[src/rtl/bcd_result_decoder.sv]
// Sequential double-dabble converter: turns a signed two's-complement result into
// sign, BCD magnitude digits and a significant-digit count, one shift per clock.
module bcd_result_decoder #(
   parameter int WIDTH  = 16,
   parameter int DIGITS = 5
) (
   input  logic                  clk,
   input  logic                  nRST,
   input  logic                  start,
   input  logic [WIDTH-1:0]      bin_in,
   output logic [4*DIGITS-1:0]   bcd_out,
   output logic                  negative,
   output logic [2:0]            num_digits,
   output logic                  busy,
   output logic                  finish
);

   localparam int CNT_W = $clog2(WIDTH + 1);

   typedef enum logic [1:0] {
      IDLE,
      CONVERT,
      DONE
   } state_t;

   state_t               r_state;
   state_t               w_next;
   logic [WIDTH-1:0]     r_mag;
   logic [4*DIGITS-1:0]  r_scratch;
   logic                 r_neg;
   logic [CNT_W-1:0]     r_cnt;
   logic                 w_capture;
   logic                 w_step;
   logic                 w_load;
   logic [4*DIGITS-1:0]  w_adj;
   logic [2:0]           w_nd;

   always_ff @(posedge clk or negedge nRST) begin
      if (!nRST) r_state <= IDLE;
      else       r_state <= w_next;
   end

   always_comb begin
      w_next = r_state;
      case (r_state)
         IDLE:    if (start) w_next = CONVERT;
         CONVERT: if (r_cnt == CNT_W'(WIDTH - 1)) w_next = DONE;
         DONE:    w_next = IDLE;
         default: w_next = IDLE;
      endcase
   end

   always_comb begin
      w_capture = 1'b0;
      w_step    = 1'b0;
      w_load    = 1'b0;
      busy      = 1'b0;
      case (r_state)
         IDLE:    w_capture = start;
         CONVERT: begin w_step = 1'b1; busy = 1'b1; end
         DONE:    begin w_load = 1'b1; busy = 1'b1; end
         default: ;
      endcase
   end

   // Add-3 correction on every nibble that would overflow past 9 after the shift.
   always_comb begin
      w_adj = r_scratch;
      for (int i = 0; i < DIGITS; i++) begin
         if (r_scratch[4*i +: 4] >= 4'd5) w_adj[4*i +: 4] = r_scratch[4*i +: 4] + 4'd3;
      end
   end

   always_comb begin
      w_nd = 3'd1;
      for (int i = 0; i < DIGITS; i++) begin
         if (r_scratch[4*i +: 4] != 4'd0) w_nd = 3'(i + 1);
      end
   end

   always_ff @(posedge clk or negedge nRST) begin
      if (!nRST) begin
         r_mag     <= '0;
         r_scratch <= '0;
         r_neg     <= 1'b0;
         r_cnt     <= '0;
      end else if (w_capture) begin
         r_mag     <= bin_in[WIDTH-1] ? -bin_in : bin_in;
         r_neg     <= bin_in[WIDTH-1];
         r_scratch <= '0;
         r_cnt     <= '0;
      end else if (w_step) begin
         r_scratch <= (w_adj << 1) | {{(4*DIGITS-1){1'b0}}, r_mag[WIDTH-1]};
         r_mag     <= r_mag << 1;
         r_cnt     <= r_cnt + CNT_W'(1);
      end
   end

   // Display-facing outputs only move on the DONE cycle, so they are stable mid-conversion.
   always_ff @(posedge clk or negedge nRST) begin
      if (!nRST) begin
         bcd_out    <= '0;
         negative   <= 1'b0;
         num_digits <= 3'd1;
         finish     <= 1'b0;
      end else begin
         finish <= w_load;
         if (w_load) begin
            bcd_out    <= r_scratch;
            negative   <= r_neg;
            num_digits <= w_nd;
         end
      end
   end

endmodule
[config.mk]
export PLATFORM = asap7
export DESIGN_NAME = bcd_result_decoder
export DESIGN_NICKNAME = d
export VERILOG_FILES = /design/src/rtl/bcd_result_decoder.sv
export SDC_FILE = /design/constraint.sdc
export NUM_CORES = 1
export LEC_CHECK = 0
export BUFFER_PORTS_ARGS = -buffer_cell BUFx4_ASAP7_75t_R
export CAP_MARGIN = 25
export CORE_MARGIN = 1.2
export CORE_UTILIZATION = 64
export CORNER = BC
export DETAILED_ROUTE_END_ITERATION = 8
export GPL_ROUTABILITY_DRIVEN = 0
export PLACE_DENSITY = 0.92
export SETUP_SLACK_MARGIN = 10.0
export SLEW_MARGIN = 40
export SYNTH_ARGS = -nofsm -noshare
export SYNTH_HDL_FRONTEND = slang
export SYNTH_SLANG_ARGS = --single-unit
[constraint.sdc]
# times in ps, capacitances in fF
create_clock -name clk -period 260 [get_ports clk]
set_clock_uncertainty 10 [all_clocks]
set_input_delay 39 -clock clk [delete_from_list [all_inputs] [get_ports clk]]
set_output_delay 39 -clock clk [all_outputs]
set_load 2 [all_outputs]
* Word-level counts from Yosys, hierarchy flattened
Index checks and enable logic that the tools add are counted. W data, S select, Z words.
Word-level totals: bits in registers 69, output and inout port bits 26, input port bits 19
Cells by class: bitwise logic cells 1, magnitude comparators 5, equal/unequal tests 5, reductions and logical operators 8, mux-type cells 23, add/sub/neg operators 7
Operators by type and width (number):
- $mux W16 | 3
- $mux W20 | 2
- $ge A4 B3 Y1 const B | 5
- $or A20 B1 Y20 | 1
- $add A4 B2 Y4 const B | 4
- $mux W4 | 4
- $neg A16 Y16 | 1
- $reduce_bool A4 Y1 | 4
- $mux W3 | 4
- $mux W5 | 2
- $mux W2 | 3
- $add A5 B1 Y5 const B | 1
- $eq A5 B4 Y1 const B | 1
- $mux W1 | 4
- $ne A2 B2 Y1 const B | 2
- $pmux W2 S2 | 1
- $add A3 B2 Y3 const B | 1
- $eq A2 B1 Y1 const B | 1
- $eq A2 B2 Y1 const B | 1
- $logic_not A2 Y1 | 1
- $reduce_and A2 Y1 | 1
- $reduce_bool A2 Y1 | 1
- $reduce_or A2 Y1 | 1

* Depth between registers and ports, before layout
Gate-level depths: netlist (run 1).
word-level depth 5, depth in mapped cells 7

* Worst setup path before layout (run 1)
OpenSTA, ideal clock, no wires.
path kind register to register, start register r_state[1], end register num_digits[1], setup time 14.9 ps, arrival time 150.1 ps, path slack 85.0 ps, cell stages (with the launch flop) 7, clock period less this slack 175.0 ps, data required time 235.1 ps, path through DFFASRHQNx1 > BUFx6f > INVx4 > NAND2x2 > INVx2 > AND5x1 > AO32x1
On the way: cells in the longest elaborated chain, start to end 2
Ends and longest elaborated chain:
- start, declared | RTL line 26 | state_t r_state;
- start signal, assigned | RTL line 40 | else r_state <= w_next;
- $eq A2 B2 Y1 | RTL line 58 | case (r_state)
- $mux W1 | RTL line 58
- end signal, assigned | RTL line 111 | num_digits <= w_nd;
- end, declared | RTL line 13 | output logic [2:0] num_digits,
Every way passes these cells. A chain may end at the register's enable or synchronous reset.

* Final worst setup path (run 1)
start register r_state[0], end output port busy
On the way: cells in the longest elaborated chain, start to end 3, elaborated cells between the ends (all ways) 4, classes of those cells eq/ne: 2; mux: 1; reduce/logical: 1
Ends and longest elaborated chain:
- $eq A2 B2 Y1 / $eq A2 B1 Y1 (equally long branches) | RTL line 58
- $reduce_or A2 Y1 (no line) *
- $mux W1 * | RTL line 58
- end, declared | RTL line 14 | output logic busy,
Mark *: on every way between the ends. The rest lies on a longest branch, timed or not.

==> results of run 1 <==
-- Yosys cell counts (all sizes together) --
cell type / count / area (sq um)
AOI21: 7 / 0.8165
AOI211: 1 / 0.1750
AND4: 6 / 0.6124
OAI22: 7 / 1.021
NAND3: 1 / 0.2916
AOI22: 2 / 0.2916
OR3: 25 / 2.187
AND2: 7 / 0.6124
XNOR2: 8 / 1.283
DFFASRHQN: 69 / 26.16
OA211: 5 / 0.5832
OA21: 42 / 4.287
INV: 54 / 2.420
OR5: 1 / 0.1166
OR2: 1 / 0.08748
OA31: 6 / 1.312
OR4: 5 / 0.5395
AND5: 1 / 0.1166
TIEHI: 1 / 0.04374
XOR2: 7 / 1.123
AO21: 34 / 2.974
NOR2: 6 / 0.5249
BUF: 31 / 2.449
AO221: 1 / 0.1458
NAND2: 28 / 2.508
AO32: 9 / 1.050
OAI21: 18 / 2.100
AND3: 19 / 1.662
AOI221: 1 / 0.2041
-- state kept, by name, summed over array words and instances, names as in the netlist --
signal      flops
r_cnt           5
num_digits      3
r_scratch      20
negative        1
finish          1
bcd_out        20
r_state         2
r_neg           1
r_mag          16
-- cells by family (layout without fill, tap and decap cells) --
| family | after synthesis | after routing | share of synthesized area |
|---|---|---|---|
| AND/OR/NAND/NOR | 100 | 100 | 0.1605 |
| buffers and inverters | 85 | 129 | 0.08441 |
| other | 1 | 69 | 0.0007582 |
| AO/OA/AOI/OAI | 133 | 133 | 0.2593 |
| XOR/XNOR | 15 | 15 | 0.04170 |
| flip-flops | 69 | 69 | 0.4534 |
-- through the flow --
step           cells  worst slack [ps]  instance area [sq um]
5_1_grt          583             15.58                  67.48
6_report         583             21.83                  67.48
2_1_floorplan    471             84.98                  60.67
4_1_cts          579             11.14                  67.08
3_5_place_dp     563             46.96                  65.65
3_3_place_gp     563             52.03                  65.65
-- report_power, final --
| part | switching, mW | leakage [nW] | internal (mW) |
|---|---|---|---|
| Sequential | 0.193 | 7.69 | 0.644 |
| Combinational | 0.509 | 24.6 | 0.596 |
| Clock | 0.160 | 1.03 | 0.0891 |
| Total | 0.861 | 33.3 | 1.33 |
-- final cells by class --
class	count	area, sq um	share of cell area
clock buffer	10	0.8894	0.01318
timing repair buffer	59	5.832	0.08643
tap	68	1.983	0.02939
clock inverter	6	0.5395	0.007995
multi-input combinational	248	26.62	0.3946
sequential	69	26.16	0.3876
tie	69	3.018	0.04473
inverter	54	2.435	0.03608
-- worst max-delay path by stage --
stage                           from  depth (start not counted)             to  slack (ps)
after floorplan           r_state[1]                          6  num_digits[1]          85
after global placement    r_state[1]                          6     bcd_out[7]          52
after detailed placement  r_state[1]                          6     bcd_out[7]          47
after CTS                 r_state[0]                          5           busy          11
after global routing      r_state[0]                          5           busy          16
final                     r_state[0]                          5           busy          22
-- repair_timing --
item	in CTS	in global routing
hold buffers	0	2
gates resized for setup	0	1
hold endpoints to repair	0	2
setup endpoints to repair	0	1
setup buffers	0	2
-- layer usage --
| layer | wire, microns | global-route usage | up-vias |
|---|---|---|---|
| M1 | - | - | 1519 |
| M7 | 0 | 0 | - |
| M6 | 0 | 0 | 0 |
| M2 | 328 | 0.1868 | 2191 |
| M3 | 558 | 0.2098 | 240 |
| M5 | 24 | 0.02259 | 0 |
| M4 | 101 | 0.02647 | 32 |
==> results_dict.tcl, run 1 <==
set metrics [dict create \
    drcViolationCount 0 \
    required_ps 211 \
    clock_sinks 69 \
    dr.pass1.iters 4 \
    worstRegToRegCells 6 \
    initial_utilization 0.6650 \
    status "finished clean" \
    setup_violations 0 \
    period_needed_ps 238.2 \
    drt_first_iter_violations 150 \
    synth_warnings 1 \
    crit_buf_inv 3 \
    regToRegStartpoint "r_state[1]" \
    final_cell_mix "DFFASRHQNx1 (69), TIEHIx1 (69), INVx1 (51), BUFx4 (44), OA21x2 (42)" \
    synthCells 403 \
    cts_buffers 9 \
    synthToLayoutAreaGrowth_pct 16.96 \
    power_density_nw_per_um2 32460 \
    core_region_area_sq_um 86.75 \
    vias 3982 \
    antenna_left 0 \
    io_buffer_count 44 \
    wire_per_inst_microns 1.736 \
    utilization 0.7778 \
    tns_ps 0 \
    cp-end-kind "output pin" \
    grt_max_degree 70 \
    grt_pass1_vias 3877 \
    syn_avg_cell_area_sq_um 0.1432 \
    ff2ff_setup_slack_ps 53 \
    drv_cap 0 \
    min_path_type "input port to async pin" \
    fillerInstances 430 \
    dieArea_sq_um 141.5 \
    drive_gt1_frac 0.3068 \
    path_common_cell "NAND2x1" \
    wl_mm 1.012 \
    ys_seq_elements 69 \
    clk_pin_slew_ps 28 \
    slew_violations 0 \
    io_pins 45 \
    holdWs_ps 10.19 \
    cp_top_family "buffers and inverters" \
    fin_nets 529 \
    power_mw 2.190 \
    cp_slowest_cell "DFFASRHQNx1" \
    cts_tree "done" \
    relSlewSlack 0.6077 \
    timing.final.crit_share 0.9160 \
    synth_area_sq_um 57.69 \
    h-tree-depth 3 \
    overflow 0 \
    start_kind "flop" \
    critPathMaxStageDelay_ps 49 \
    yosysUniqueCellTypes 35 \
    cp.arrival_ps 189 \
    cp_max_fo 12 \
    antennaDiodeCount 0 \
    fmax_mhz 4199 \
    via_per_inst 6.830 \
    fp-row-count 34 \
    critical_path_class "flop to output pin" \
    clockBufferDepth 2 \
    hold_viol_final 0 \
    r2r-end "r_mag[5]" \
    max_slew.worst_pin.slew_ps 125.5 \
    yosysSeqAreaShare 0.4534 \
    cts_root_buffer "BUFx2" \
    track_usage 0.09202 \
    power.leakage_nw 33.34 \
    grt_pass1_wl_mm 1.707 \
    ir_drop_mv 9.204 \
    dieWidth_microns 11.89 \
    dp_hpwl_microns 735 \
    rsz0062_at_grt "no" \
    chipHeight_microns 11.89 \
    clk_latency_ps 48 \
    crit_chain "INVx2 -> NAND2x1 -> BUFx3 -> NAND2x1 -> BUFx4" \
]
Note: power is estimated with default switching activity, not from simulation.
==> run 2: changes to the inputs <==
- ABC_AREA: unset -> 1
==> run 2 against run 1 <==
Maximum frequency fell by 0.81%. Highest routed layer unchanged. Flip-flop and latch count did not move. Critical endpoint unchanged. Total power fell by 9.1%. Clock-buffer cell count rose by 3. Largest cell class is now sequential cells. Cell area fell by 0.82%. Critical path depth did not move. Clock power fell by 8.8%.
==> results_dict.tcl, run 2 <==
set metrics [dict create \
    setup_violations 0 \
    rsz0062_at_grt "no" \
    async_flop_share 1.000 \
    required_ps 211 \
    crit_buf_inv 3 \
    synthToLayoutAreaGrowth_pct 17.84 \
    critPathMaxStageDelay_ps 49 \
    power_density_nw_per_um2 29760 \
    via_per_inst 6.244 \
    grt_pass1_wl_mm 1.562 \
    holdWs_ps 1.613 \
    dp_hpwl_microns 707.2 \
    power.leakage_nw 30.76 \
    grt_pass1_vias 3610 \
    synthTopCellsByCount "INVx1 (72), DFFASRHQNx1 (69), NOR2x1 (47), OAI21x1 (40), AO21x1 (36)" \
    cp_top_family "buffers and inverters" \
    dieArea_sq_um 139.7 \
    slew_violations 0 \
    final_common_cell "INVx1" \
    dieWidth_microns 11.82 \
    synth.top_cell.area_share 0.4606 \
    cp_max_fo 17 \
    syn_avg_cell_area_sq_um 0.1399 \
    clk_pin_slew_ps 25 \
    yosys.area.top_type "DFFASRHQNx1" \
    max_slew.worst_pin.slew_ps 142.9 \
    timing.final.crit_share 0.9235 \
    yosysSeqAreaShare 0.4606 \
    reg_top3 "bcd_out (20), r_scratch (20), r_mag (16)" \
    multi_input_area_sq_um 25.89 \
    fillerInstances 416 \
    wire_per_inst_microns 1.525 \
    min_path_type "input port to flop" \
    tns_ps 0 \
    crit_chain "INVx1 -> NOR2x2 -> INVx4 -> NAND2x1 -> BUFx4" \
    synth_warnings 1 \
    critical_path_class "flop to output pin" \
    track_usage 0.08409 \
    h-tree-depth 3 \
    antennaDiodeCount 0 \
    synth_area_sq_um 56.79 \
    drv_cap 0 \
    synth_ff_type "DFFASRHQNx1" \
    fin_nets 540 \
    grt_max_degree 70 \
    cts_tree "done" \
    wl_microns 906 \
    ys_seq_elements 69 \
    drcViolationCount 0 \
    dr.pass1.iters 4 \
    clk_latency_ps 46 \
    overflow 0 \
    drt_first_iter_violations 94 \
    io_pins 45 \
    io_buffer_count 44 \
    start_kind "flop" \
    cp-end-kind "output pin" \
    cts_buffers 9 \
    cp_slowest_cell "DFFASRHQNx1" \
    core_region_area_sq_um 85.76 \
    relSlewSlack 0.5534 \
    power_mw 1.992 \
    cts_root_buffer "BUFx2" \
    synthCells 406 \
    vias 3709 \
    fmax_mhz 4165 \
    status "finished clean" \
    hold_viol_final 0 \
    ir_drop_mv 8.436 \
    final_cell_mix "INVx1 (72), DFFASRHQNx1 (69), TIEHIx1 (69), NOR2x1 (46), BUFx4 (44)" \
    synth_most_common_cell "INVx1" \
    seq_area_sq_um 26.16 \
    drive_gt1_frac 0.2338 \
    yosysUniqueCellTypes 29 \
    antenna_left 0 \
    chipHeight_microns 11.82 \
    cp.arrival_ps 191 \
    fp-row-count 34 \
    period_needed_ps 240.1 \
    ys_top_cells_by_area "DFFASRHQNx1 (46%), OAI21x1 (8.2%), NOR2x1 (7.2%), AO21x1 (5.5%), INVx1 (5.5%)" \
    clock_sinks 69 \
    initial_utilization 0.6622 \
    clockBufferDepth 2 \
]
[run 2: cell count changes after synthesis, moves of 6 or more]
cell,previous run,this run
AND2x2,7,19
OAI21x1,18,40
INVx1,52,72
OA21x2,42,4
OA22x2,0,13
OA31x2,6,0
NOR2x1,6,47
OR3x1,25,1
AND3x1,19,7
BUFx2,26,10
XNOR2x2,8,2
[run 2: worst reg2reg max path: cells and delay by family (launching register included)]
family,cells,stage delay [ps]
AOI/OAI and AO/OA,1,18
DFF,1,49
buffers and inverters,3,81
and+or+nand+nor,1,34
[run 2: cell type report]
cell class,instances,area share
repair buffers,52,0.07800
inverters,75,0.05011
tie cells,69,0.04510
clock inverters,3,0.003704
clock buffers,13,0.01569
multi-input cells,245,0.3869
well taps,68,0.02963
flip-flops and latches,69,0.3908
[run 2: logic make-up (layout without fill, tap and decap cells)]
| logic type | count (synthesis) | in the layout | share of synthesized area |
|---|---|---|---|
| other cells | 1 | 69 | 0.0007702 |
| buf+inv | 91 | 143 | 0.08370 |
| xor+xnor | 11 | 11 | 0.03107 |
| flops | 69 | 69 | 0.4606 |
| simple gates | 112 | 112 | 0.1818 |
| compound gates | 122 | 122 | 0.2421 |
[run 2: metrics by stage]
stage,setup slack [ps],utilization,instance area (sq um),cells
floorplan,75.15,-,59.76,474
global placement,59.03,0.7605,65.22,574
detailed placement,57.45,0.7605,65.22,574
CTS,10.46,0.7775,66.67,591
global route,11.77,0.7803,66.92,594
finish,19.89,0.7803,66.92,594
[run 2: report_power, final]
part / switching, mW / internal, mW / total, mW
Clock: 0.142 / 0.0851 / 0.227
Combinational: 0.508 / 0.490 / 0.998
Sequential: 0.160 / 0.607 / 0.766
Total: 0.809 / 1.18 / 1.99
[run 2: layer usage]
layer | up-vias | GRT usage | wire length, microns
M3 | 201 | 0.1898 | 493
M5 | 0 | 0.01883 | 20
M7 | - | 0 | 0
M1 | 1479 | - | -
M2 | 2010 | 0.1746 | 306
M6 | 0 | 0 | 0
M4 | 19 | 0.02517 | 85
[run 2: path summary, 6_finish.rpt]
path | start | to | slack (ps) | cells after the start
min in group asynchronous | nRST | bcd_out[4] | 6 | 2
max in group asynchronous | nRST | num_digits[0] | 170 | 2
worst max-delay path | r_state[1] | busy | 20 | 5
worst min register to register | r_mag[15] | r_scratch[0] | 28 | 1
worst min-delay path | bin_in[14] | r_mag[14] | 2 | 3
worst max register to register | r_state[1] | r_mag[2] | 56 | 5
[run 2: timing repair]
action | in CTS | in global routing
hold buffers | 1 | 1
setup endpoints to repair | 1 | 1
endpoints found under the hold margin | 1 | 1
setup buffers | 0 | 2
pin swaps | 0 | 0
gates resized for setup | 3 | 0
